<file path="src/rtl/stack_arbiter.sv">
// Round-robin arbiter granting N_REQ requesters push/pop access to one shared stack.
// One operation per three cycles: arbitrate (IDLE), strobe the stack (ISSUE), acknowledge (DONE).
module stack_arbiter #(
    parameter int N_REQ    = 4,
    parameter int WORD_LEN = 8
) (
    input  logic                         clk,
    input  logic                         rstn,
    input  logic [N_REQ-1:0]             req,
    input  logic [N_REQ-1:0]             op,
    input  logic [N_REQ*WORD_LEN-1:0]    wdata,
    output logic [N_REQ-1:0]             ack,
    output logic [WORD_LEN-1:0]          rdata,
    output logic                         err,
    output logic                         busy,
    output logic [$clog2(N_REQ)-1:0]     owner,
    output logic                         stk_push,
    output logic                         stk_pop,
    output logic [WORD_LEN-1:0]          stk_din,
    input  logic [WORD_LEN-1:0]          stk_dout,
    input  logic                         stk_full,
    input  logic                         stk_empty
);

    localparam int OW = $clog2(N_REQ);

    typedef enum logic [1:0] {
        IDLE  = 2'd0,
        ISSUE = 2'd1,
        DONE  = 2'd2
    } state_t;

    state_t               state;
    state_t               state_nxt;
    logic [OW-1:0]        rr_ptr;
    logic [OW-1:0]        rr_nxt;
    logic [OW-1:0]        grant_idx;
    logic [OW-1:0]        cand;
    logic                 grant_vld;
    logic                 op_p0;
    logic [WORD_LEN-1:0]  wdata_p0;
    logic                 refuse_p1;
    logic                 pop_ok_p1;

    // Round-robin search starting at rr_ptr, wrapping at N_REQ
    always_comb begin
        grant_vld = 1'b0;
        grant_idx = '0;
        cand      = '0;
        for (int k = 0; k < N_REQ; k++) begin
            cand = OW'((int'(rr_ptr) + k) % N_REQ);
            if (!grant_vld && req[cand]) begin
                grant_vld = 1'b1;
                grant_idx = cand;
            end
        end
    end

    assign rr_nxt = OW'((int'(grant_idx) + 1) % N_REQ);

    always_ff @(posedge clk or negedge rstn) begin
        if (!rstn) begin
            state <= IDLE;
        end else begin
            state <= state_nxt;
        end
    end

    always_comb begin
        state_nxt = state;
        ack       = '0;
        err       = 1'b0;
        rdata     = '0;
        stk_push  = 1'b0;
        stk_pop   = 1'b0;
        stk_din   = '0;
        busy      = (state != IDLE);
        case (state)
            IDLE: begin
                if (grant_vld) state_nxt = ISSUE;
            end
            ISSUE: begin
                state_nxt = DONE;
                stk_push  = !op_p0 && !stk_full;
                stk_pop   = op_p0 && !stk_empty;
                stk_din   = wdata_p0;
            end
            DONE: begin
                state_nxt  = IDLE;
                ack[owner] = 1'b1;
                err        = refuse_p1;
                rdata      = pop_ok_p1 ? stk_dout : '0;
            end
            default: state_nxt = IDLE;
        endcase
    end

    // p0: winner latched on the IDLE->ISSUE edge; p1: outcome latched on the ISSUE->DONE edge
    always_ff @(posedge clk or negedge rstn) begin
        if (!rstn) begin
            rr_ptr    <= '0;
            owner     <= '0;
            op_p0     <= 1'b0;
            refuse_p1 <= 1'b0;
            pop_ok_p1 <= 1'b0;
        end else begin
            if (state == IDLE && grant_vld) begin
                owner  <= grant_idx;
                op_p0  <= op[grant_idx];
                rr_ptr <= rr_nxt;
            end
            if (state == ISSUE) begin
                refuse_p1 <= op_p0 ? stk_empty : stk_full;
                pop_ok_p1 <= op_p0 && !stk_empty;
            end
        end
    end

    // Push data is only observed through stk_din, which is gated by ISSUE
    always_ff @(posedge clk) begin
        if (state == IDLE && grant_vld) begin
            wdata_p0 <= wdata[int'(grant_idx)*WORD_LEN +: WORD_LEN];
        end
    end

endmodule

</file>
<file path="config.mk">
export PLATFORM = asap7
export DESIGN_NAME = stack_arbiter
export DESIGN_NICKNAME = d
export VERILOG_FILES = /design/src/rtl/stack_arbiter.sv
export SDC_FILE = /design/constraint.sdc
export NUM_CORES = 1
export LEC_CHECK = 0
export ABC_AREA = 1
export BUFFER_PORTS_ARGS = -buffer_cell BUFx4_ASAP7_75t_R
export CAP_MARGIN = 5
export CORE_ASPECT_RATIO = 0.8
export CORE_MARGIN = 2
export CORE_UTILIZATION = 30
export CORNER = TC
export CTS_CLUSTER_SIZE = 14
export DETAILED_ROUTE_END_ITERATION = 10
export SLEW_MARGIN = 10
export SYNTH_ARGS = -nofsm -noshare
export SYNTH_HDL_FRONTEND = slang
export SYNTH_SLANG_ARGS = --single-unit
</file>
<file path="constraint.sdc">
# times in ps, capacitances in fF
create_clock -name clk -period 400 [get_ports clk]
set_clock_uncertainty 5 [all_clocks]
set_input_delay 0 -clock clk [delete_from_list [all_inputs] [get_ports clk]]
set_output_delay 0 -clock clk [all_outputs]
set_load 2 [all_outputs]
</file>
==> flow_metrics.env, run 1 <==
export IMPL_status="complete, no violations"
export IMPL_r2r_setup_slack_ps=13
export IMPL_crit_fanout=23
export IMPL_grt_pass1_vias=2263
export IMPL_hpwl_um=597
export IMPL_synth_warnings=1
export IMPL_ant_nets=0
export IMPL_drt_total_wl_um=709
export IMPL_io_buffers=77
export IMPL_area_growth_pct=46.9
export IMPL_fmax_mhz=2590
export IMPL_critical_path_class="reg -> reg"
export IMPL_pin_count=78
export IMPL_rows=30
export IMPL_avgSynthCellArea_um2=0.108
export IMPL_critPathMaxStageDelay_ps=65
export IMPL_hold_depth=6
export IMPL_grt_usage=0.0472
export IMPL_synth_cells=247
export IMPL_grt_overflow=0
export IMPL_synth_seq_cells=17
export IMPL_wl_m3_um=284
export IMPL_numCtsBuffers=3
export IMPL_crit_slowest_cell="DFFASRHQNx1"
export IMPL_path_common_cell="NOR2x1"
export IMPL_start_util=0.316
export IMPL_cts_sink_count=17
export IMPL_cts_root_buffer_cell="BUFx2"
export IMPL_cts_path_max_buffers=2
export IMPL_core_area_um2=84.9
export IMPL_finalWeightedCongestion=0.555
export IMPL_power_density_nw_per_um2=19700
export IMPL_h_tree_depth=1
export IMPL_grt_first_pass_wirelength_mm=1.11
export IMPL_cellLeakagePower_nw=32.9
export IMPL_setup_viol=0
export IMPL_max_slew_margin=0.696
export IMPL_dieWidth_um=14.6
export IMPL_clk_pin_slew_ps=32
export IMPL_routed_via_density=5.58
export IMPL_fin_nets=421
export IMPL_period_needed_ps=387
export IMPL_place_ws_ps=33.2
export IMPL_worst_pin_slew_ps=97.2
export IMPL_reg2reg_depth=14
export IMPL_diodes=0
export IMPL_cts_tree="built"
export IMPL_yosys_area_top_type="DFFASRHQNx1"
export IMPL_period_share=0.967
export IMPL_synth_area_um2=26.8
export IMPL_r2r_start="rr_ptr[0]$_DFFE_PN0P_"
export IMPL_holdWs_ps=4.25
export IMPL_drv_slew=0
export IMPL_fillers=489
export IMPL_cp_cell_sequence="BUFx6f -> INVx4 -> NOR2x1 -> NOR2x1 -> NOR2x1 -> OAI21x1 -> NAND2x1 -> NAND2x2 -> BUFx5 -> AND3x1 -> OAI21x1 -> BUFx2 -> AOI21x1 -> BUFx2"
export IMPL_first_pass_iters=2
export IMPL_drc=0
export IMPL_ys_types=26
export IMPL_worstPathArrival_ps=420
export IMPL_min_to="wdata_p0[2]$_DFFE_PP_"
export IMPL_setup_slack_ps=13.3
export IMPL_timing_critical_path_required_ps=433
export IMPL_hold_violations=0
export IMPL_clk_latency_ps=46
export IMPL_peakVddDrop_mv=6.16
export IMPL_drtIter0Drc=52
export IMPL_cp_start_kind="flop"
export IMPL_ys_seq_area_frac=0.214
export IMPL_critPathCaptureType="flop"
export IMPL_r2r_end="wdata_p0[0]$_DFFE_PP_"
export IMPL_hold_class="in -> reg"
export IMPL_wl_m4_um=77
export IMPL_grt_max_degree=24
export IMPL_drt_m2_wl_um=306
export IMPL_min_from="wdata[10]"
export IMPL_maxCapViolCount=0
export IMPL_yosysTopAreaCellShare=0.127
export IMPL_rsz0062_at_grt="no"
export IMPL_vias=2390
export IMPL_tns_ps=0
export IMPL_drive_gt1_frac=0.399
export IMPL_dieArea_um2=181
export IMPL_dieHeight_um=12.5
export IMPL_synthTopCellsByArea="DFFASRHQNx1 (13%), AOI21x1 (13%), OAI21x1 (10%), AND3x1 (9.5%), NOR2x1 (8.8%)"
export IMPL_avgRoutedWirePerCell_um=1.66
## power by group
part,total [mW],internal [mW],switching (mW)
clock network,0.0350,0.0182,0.0168
registers,0.116,0.0963,0.0200
logic,0.623,0.263,0.361
## how the worst max path moves through the flow
stage / startpoint / to / slack (ps) / depth (start not counted)
final: rr_ptr[0]$_DFFE_PN0P_ / wdata_p0[0]$_DFFE_PP_ / 13 / 14
after floorplan: rr_ptr[0]$_DFFE_PN0P_ / wdata_p0[6]$_DFFE_PP_ / 69 / 13
after global placement: rr_ptr[0]$_DFFE_PN0P_ / wdata_p0[6]$_DFFE_PP_ / 38 / 12
after global routing: rr_ptr[0]$_DFFE_PN0P_ / wdata_p0[7]$_DFFE_PP_ / 0.5 / 14
after CTS: rr_ptr[0]$_DFFE_PN0P_ / wdata_p0[0]$_DFFE_PP_ / 7 / 14
after detailed placement: rr_ptr[0]$_DFFE_PN0P_ / wdata_p0[6]$_DFFE_PP_ / 33 / 12
## through the flow
step | utilization | instance area [µm²] | std cells | power [mW]
2_1_floorplan | - | 27.1 | 255 | 0.608
3_3_place_gp | 0.422 | 35.8 | 383 | 0.672
3_5_place_dp | 0.422 | 35.8 | 383 | 0.675
4_1_cts | 0.459 | 38.9 | 424 | 0.757
5_1_grt | 0.464 | 39.4 | 428 | 0.813
6_report | 0.464 | 39.4 | 428 | 0.775
## synthesized netlist by cell type
| master | number |
|---|---|
| OAI21x1 | 23 |
| INVx1 | 48 |
| BUFx3 | 5 |
| BUFx6f | 2 |
| NOR3x1 | 1 |
| TIEHIx1 | 1 |
| INVx4 | 1 |
| DFFASRHQNx1 | 9 |
| AOI211x1 | 2 |
| BUFx12f | 1 |
| NAND3x1 | 5 |
| AO21x1 | 5 |
| NAND2x2 | 8 |
| AND2x2 | 6 |
| OA21x2 | 1 |
| DFFHQNx1 | 8 |
| NOR2x1 | 27 |
| XOR2x1 | 1 |
| AOI21x1 | 29 |
| NOR2x2 | 1 |
| NAND2x1 | 25 |
| XOR2x2 | 1 |
| AND3x1 | 29 |
| INVx2 | 2 |
| BUFx2 | 5 |
| XNOR2x2 | 1 |
## state kept, by name (all words and copies together), names as in the netlist
signal,cells
wdata_p0,8
owner,2
rr_ptr,2
state,2
op_p0,1
pop_ok_p1,1
refuse_p1,1
## cells in the final DEF, fill, tap and decap left out, types with 2 or more instances in the layout
cell type	instances
AOI21x1	29
NAND3x1	5
NOR2x1	27
BUFx2	40
AOI211x1	2
NAND2x1	25
AND3x1	29
AND2x2	6
BUFx4	77
NAND2x2	8
INVx1	48
AO21x1	5
TIEHIx1	9
INVx2	2
DFFHQNx1	8
OAI21x1	23
DFFASRHQNx1	9
BUFx6f	2
BUFx3	5
## routing by layer
| layer | global-route usage | part of all wire | vias up |
|---|---|---|---|
| M1 | - | - | 1003 |
| M2 | 0.112 | 0.43 | 1222 |
| M3 | 0.0816 | 0.40 | 133 |
| M4 | 0.0257 | 0.11 | 32 |
| M5 | 0.0112 | 0.058 | 0 |
| M6 | 0 | 0 | 0 |
| M7 | 0 | 0 | - |
## cells by family after synthesis
kind of cell | after synthesis | share of synthesized area
buffers and inverters | 64 | 0.137
AND/OR/NAND/NOR | 102 | 0.369
other | 1 | 0.00163
AO/OA/AOI/OAI | 60 | 0.260
XOR/XNOR | 3 | 0.0185
flip-flops | 17 | 0.214
## worst max-delay path, delay by kind of cell, from the launching register on
kind	cells	cell delay [ps]
simple gates	6	126
compound gates	3	40
buf+inv	5	133
flops	1	65
## timing repair
action                                  CTS  global route
endpoints found under the setup margin    0             4
resized for setup                         0             2
hold buffers                             37             0
endpoints found under the hold margin    20             0
setup buffers                             0             4
## layout make-up
cell class,count,area [µm²],area share
Clock buffer,4,0.423,0.0107
Inverter,51,2.30,0.0585
Multi-Input combinational cell,165,17.3,0.441
Sequential cell,17,5.74,0.146
Tap cell,60,1.75,0.0445
Tie cell,9,0.394,0.0100
Timing Repair Buffer,122,11.4,0.290
(Power assumes the default switching activity.)
==> run 2: changes to the inputs <==
--- a/config.mk
+++ b/config.mk
@@ -5,7 +5,7 @@
 export SDC_FILE = /design/constraint.sdc
 export NUM_CORES = 1
 export LEC_CHECK = 0
-export ABC_AREA = 1
+export ABC_AREA = 0
 export BUFFER_PORTS_ARGS = -buffer_cell BUFx4_ASAP7_75t_R
 export CAP_MARGIN = 5
 export CORE_ASPECT_RATIO = 0.8
@@ -14,6 +14,7 @@
 export CORNER = TC
 export CTS_CLUSTER_SIZE = 14
 export DETAILED_ROUTE_END_ITERATION = 10
+export MAX_ROUTING_LAYER = M5
 export SLEW_MARGIN = 10
 export SYNTH_ARGS = -nofsm -noshare
 export SYNTH_HDL_FRONTEND = slang
==> constraint.sdc (replaced) <==
# times in ps, capacitances in fF
create_clock -name clk -period 400 [get_ports clk]
set_clock_uncertainty 5 [all_clocks]
set_input_delay 80 -clock clk [delete_from_list [all_inputs] [get_ports clk]]
set_output_delay 80 -clock clk [all_outputs]
set_load 2 [all_outputs]
==> flow_metrics.env, run 2 <==
export IMPL_pin_count=78
export IMPL_period_needed_ps=384
export IMPL_postPlaceCellArea_um2=27.1
export IMPL_fmax_mhz=2600
export IMPL_area_growth_pct=53.0
export IMPL_synth_warnings=1
export IMPL_dieArea_um2=138
export IMPL_largest_reg_flops=8
export IMPL_routed_via_density=5.51
export IMPL_dieHeight_um=10.9
export IMPL_synthTopCellsByArea="DFFASRHQNx1 (19%), AND2x2 (17%), DFFHQNx1 (13%), AO21x1 (8.8%), AO221x1 (8.1%)"
export IMPL_postCtsSetupRepairBufs=0
export IMPL_p_int_mw=0.224
export IMPL_synth_ff_type="DFFASRHQNx1"
export IMPL_synth_area_um2=18.0
export IMPL_worst_pin_slew_ps=119
export IMPL_cts_tree="built"
export IMPL_drt_m2_wl_um=219
export IMPL_grt_max_degree=21
export IMPL_clkPwrFrac=0.093
export IMPL_tns_ps=0
export IMPL_pwr_share_comb=0.592
export IMPL_peakVddDrop_mv=2.51
export IMPL_avgRoutedWirePerCell_um=1.82
export IMPL_status="complete, no violations"
export IMPL_worstPathArrival_ps=299
export IMPL_final_cell_mix="BUFx4 (77), AND2x2 (35), AO21x1 (18)"
export IMPL_r2r_setup_slack_ps=88
export IMPL_vias=1559
export IMPL_place_ws_ps=68.0
export IMPL_final_common_cell="BUFx4"
export IMPL_seqPwrFrac=0.315
export IMPL_rsz0062_at_grt="no"
export IMPL_power_density_nw_per_um2=13400
export IMPL_wl_m3_um=165
export IMPL_grt_first_pass_wirelength_um=794
export IMPL_fin_nets=286
export IMPL_fillers=340
export IMPL_grt_overflow=0
export IMPL_finalWeightedCongestion=0.575
export IMPL_drt_total_wl_um=516
export IMPL_yosysTopAreaCellShare=0.190
export IMPL_drv_slew=0
export IMPL_hpwl_um=446
export IMPL_h_tree_depth=1
export IMPL_maxCapViolCount=0
export IMPL_cellLeakagePower_nw=25.0
export IMPL_critical_path_class="reg -> out"
export IMPL_switching_power_mw=0.144
export IMPL_setup_worst_path_start="state[0]$_DFFE_PN0P_"
export IMPL_grt_pass1_vias=1522
export IMPL_seqCellArea_um2=5.74
export IMPL_yosys_area_top_type="DFFASRHQNx1"
export IMPL_drtIter0Drc=23
export IMPL_synth_seq_cells=17
export IMPL_fin_cells=283
export IMPL_cts_root_buffer_cell="BUFx2"
export IMPL_clk_pin_slew_ps=31
export IMPL_cts_path_max_buffers=2
export IMPL_drc=0
export IMPL_core_area_um2=58.0
export IMPL_clk_latency_ps=46
export IMPL_r2r_end="wdata_p0[2]$_DFFE_PP_"
export IMPL_ant_nets=0
export IMPL_placed_cells=279
export IMPL_async_flop_share=0.529
export IMPL_crit_end="stk_pop"
export IMPL_numCtsBuffers=3
export IMPL_ys_types=25
export IMPL_synth_cells=150
export IMPL_setup_viol=0
export IMPL_timing_critical_path_required_ps=315
export IMPL_rows=25
export IMPL_netlist_top_cells_count="AND2x2 (35), AO21x1 (18), INVx1 (17)"
export IMPL_cts_resized=0
export IMPL_diodes=0
export IMPL_avgSynthCellArea_um2=0.120
export IMPL_ctsHoldBuffers=0
export IMPL_critPathCaptureType="output pin"
export IMPL_io_buffers=77
export IMPL_start_util=0.310
export IMPL_cp_start_kind="flop"
export IMPL_reg2reg_depth=6
export IMPL_wl_m4_um=104
export IMPL_r2r_start="rr_ptr[1]$_DFFE_PN0P_"
export IMPL_multi_input_area_um2=10.7
export IMPL_p_sw_frac=0.391
export IMPL_synth_most_common_cell="AND2x2"
export IMPL_dieWidth_um=12.7
export IMPL_cts_sink_count=17
export IMPL_first_pass_iters=3
export IMPL_drive_gt1_frac=0.558
export IMPL_setup_slack_ps=15.5
export IMPL_crit_fanout=6
export IMPL_top_register="wdata_p0"
export IMPL_period_share=0.961
export IMPL_max_slew_margin=0.628
export IMPL_hold_violations=0
export IMPL_final_area_um2=27.5
export IMPL_ys_seq_area_frac=0.320
export IMPL_power_mw=0.368
export IMPL_grt_usage=0.0588
export IMPL_hold_class="in -> async"
-- run 2: per-stage QoR --
stage                     hold slack, ps   util
after floorplan                     51.8      -
after global placement              53.9  0.467
after detailed placement            54.5  0.467
after CTS                           21.8  0.474
after global routing                21.0  0.474
final                               23.1  0.474
-- run 2: critical path: stages, from the launching register on --
cell and delay [ps]:
DFFASRHQNx1 88, INVx1 38, NAND2x1 53, OR3x1 35
INVx1 10, BUFx4 27
-- run 2: worst min path at each step --
stage | start | to | slack [ps] | depth (start not counted)
after detailed placement | pop_ok_p1$_DFFE_PN0P_ | pop_ok_p1$_DFFE_PN0P_ | 54 | 1
final | rstn | owner[0]$_DFFE_PN0P_ | 23 | 1
after global placement | pop_ok_p1$_DFFE_PN0P_ | pop_ok_p1$_DFFE_PN0P_ | 54 | 1
after global routing | rstn | rr_ptr[0]$_DFFE_PN0P_ | 21 | 1
after CTS | rstn | owner[1]$_DFFE_PN0P_ | 22 | 1
after floorplan | pop_ok_p1$_DFFE_PN0P_ | pop_ok_p1$_DFFE_PN0P_ | 52 | 1
-- run 2: kinds of logic (layout without fill, tap and decap cells) --
kind of cell	count (synthesis)	in the layout	synth area share
compound gates	43	43	0.271
buf+inv	26	101	0.0852
flops	17	17	0.320
other cells	1	9	0.00243
simple gates	63	63	0.322
-- run 2: metal layers --
metal / GRT usage / up-vias / part of all wire
M6: - / 0 / 0
M1: - / 662 / -
M4: 0.0477 / 22 / 0.20
M7: - / - / 0
M2: 0.103 / 773 / 0.42
M3: 0.0619 / 102 / 0.32
M5: 0.0149 / 0 / 0.052
-- run 2: area by class of cell --
type / count / share of cell area
Clock buffer: 4 / 0.0154
Inverter: 19 / 0.0318
Sequential cell: 17 / 0.209
Tie cell: 9 / 0.0143
Multi-Input combinational cell: 106 / 0.388
Timing Repair Buffer: 78 / 0.289
Tap cell: 50 / 0.0530
-- run 2: power groups by stage --
stage / Combinational [mW] / Clock, mW / Sequential (mW)
detailed placement: 0.220 / 0 / 0.119
CTS: 0.221 / 0.0352 / 0.116
finish: 0.218 / 0.0342 / 0.116
global placement: 0.220 / 0 / 0.118
floorplan: 0.172 / 0 / 0.112
global route: 0.231 / 0.0362 / 0.118
==> run 3: changes to the inputs <==
--- a/config.mk
+++ b/config.mk
@@ -7,14 +7,15 @@
 export LEC_CHECK = 0
 export ABC_AREA = 0
 export BUFFER_PORTS_ARGS = -buffer_cell BUFx4_ASAP7_75t_R
-export CAP_MARGIN = 5
+export CAP_MARGIN = 20
 export CORE_ASPECT_RATIO = 0.8
-export CORE_MARGIN = 2
+export CORE_MARGIN = 1.5
 export CORE_UTILIZATION = 30
 export CORNER = TC
 export CTS_CLUSTER_SIZE = 14
 export DETAILED_ROUTE_END_ITERATION = 10
 export MAX_ROUTING_LAYER = M5
+export REMOVE_ABC_BUFFERS = 1
 export SLEW_MARGIN = 10
 export SYNTH_ARGS = -nofsm -noshare
 export SYNTH_HDL_FRONTEND = slang
==> flow_metrics.env, run 3 (synthesis gave the netlist of run 2 again) <==
export IMPL_status="complete, no violations"
export IMPL_hold_violations=0
export IMPL_worstPathArrival_ps=296
export IMPL_avgRoutedWirePerCell_um=1.69
export IMPL_cts_resized=0
export IMPL_finalWeightedCongestion=0.574
export IMPL_critPathMaxStageDelay_ps=89
export IMPL_cts_sink_count=17
export IMPL_ant_nets=0
export IMPL_grt_first_pass_wirelength_um=768
export IMPL_tns_ps=0
export IMPL_cp_cell_sequence="INVx1 -> NAND2x1 -> OR3x1 -> INVx1 -> BUFx4"
export IMPL_grt_usage=0.0673
export IMPL_rsz0062_at_grt="no"
export IMPL_clk_pin_slew_ps=33
export IMPL_largest_reg_flops=8
export IMPL_drc=0
export IMPL_critical_path_class="reg -> out"
export IMPL_drv_slew=0
export IMPL_drt_total_wl_um=479
export IMPL_diodes=0
export IMPL_final_common_cell="BUFx4"
export IMPL_final_cell_mix="BUFx4 (77), AND2x2 (35), AO21x1 (18)"
export IMPL_setup_viol=0
export IMPL_crit_fanout=6
export IMPL_period_needed_ps=381
export IMPL_io_buffers=77
export IMPL_max_slew_margin=0.626
export IMPL_ctsHoldBuffers=0
export IMPL_postCtsSetupRepairBufs=0
export IMPL_first_pass_iters=2
export IMPL_dieHeight_um=9.92
export IMPL_cts_tree="built"
export IMPL_crit_slowest_cell="DFFASRHQNx1"
export IMPL_cellLeakagePower_nw=25.0
export IMPL_grt_pass1_vias=1613
export IMPL_fmax_mhz=2620
export IMPL_hold_class="in -> async"
export IMPL_worst_pin_slew_ps=120
export IMPL_top_register="wdata_p0"
export IMPL_hpwl_um=410
export IMPL_numCtsBuffers=3
export IMPL_fin_nets=286
export IMPL_period_share=0.953
export IMPL_clk_latency_ps=46
export IMPL_start_util=0.308
export IMPL_drtIter0Drc=64
export IMPL_dieArea_um2=116
export IMPL_cts_root_buffer_cell="BUFx2"
export IMPL_rows=25
export IMPL_grt_overflow=0
export IMPL_routed_via_density=5.58
export IMPL_r2r_setup_slack_ps=90
export IMPL_cts_path_max_buffers=2
export IMPL_area_growth_pct=53.0
export IMPL_path_common_cell="INVx1"
export IMPL_pin_count=78
export IMPL_cp_start_kind="flop"
export IMPL_dieWidth_um=11.7
export IMPL_grt_max_degree=21
export IMPL_drive_gt1_frac=0.558
export IMPL_power_density_nw_per_um2=13400
export IMPL_vias=1579
export IMPL_peakVddDrop_mv=2.54
export IMPL_h_tree_depth=1
export IMPL_critPathCaptureType="output pin"
export IMPL_timing_critical_path_required_ps=315
export IMPL_maxCapViolCount=0
export IMPL_power_mw=0.368
export IMPL_core_area_um2=58.3
## run 3: cell counts in the layout (fill, tap and decap cells not counted)
No cell type changed its count.
## run 3: critical path, delay by kind of cell (launching register included)
family	cells	cell delay [ps]
buffers and inverters	3	76
flip-flops	1	89
AND/OR/NAND/NOR	2	84
## run 3: worst paths after layout
check / to / cells after the start / start
max: stk_pop / 5 / state[0]$_DFFE_PN0P_
max reg2reg: op_p0$_DFFE_PN0P_ / 6 / rr_ptr[1]$_DFFE_PN0P_
min reg2reg: pop_ok_p1$_DFFE_PN0P_ / 1 / pop_ok_p1$_DFFE_PN0P_
min: refuse_p1$_DFFE_PN0P_ / 1 / rstn
max in group asynchronous: rr_ptr[1]$_DFFE_PN0P_ / 1 / rstn
min in group clk: pop_ok_p1$_DFFE_PN0P_ / 1 / pop_ok_p1$_DFFE_PN0P_
## run 3: area by class of cell
class | instances | area, µm²
Inverter | 19 | 0.875
Tap cell | 50 | 1.46
Tie cell | 9 | 0.394
Multi-Input combinational cell | 106 | 10.7
Fill cell | 335 | 30.8
Sequential cell | 17 | 5.74
Clock buffer | 4 | 0.423
Timing Repair Buffer | 78 | 7.95
## run 3: per-stage QoR
step / setup WS [ps] / std cells / hold WS [ps] / instance area, µm² / util
finish: 18.9 / 283 / 21.7 / 27.5 / 0.472
global route: 5.34 / 283 / 19.1 / 27.5 / 0.472
global placement: 64.7 / 279 / 53.5 / 27.1 / 0.464
detailed placement: 64.1 / 279 / 53.8 / 27.1 / 0.464
floorplan: 98.2 / 151 / 51.8 / 17.7 / -
CTS: 16.3 / 283 / 21.1 / 27.5 / 0.472
## run 3: layer usage
metal | wire length [µm] | track usage
M7 | 0 | -
M6 | 0 | -
M5 | 44 | 0.0262
M4 | 60 | 0.0390
M3 | 185 | 0.0806
M2 | 188 | 0.112
## run 3: power by group
part,internal (mW),switching (mW),leakage [nW]
clock,0.0182,0.0165,0.512
combinational,0.115,0.102,21.1
sequential,0.0912,0.0254,3.39
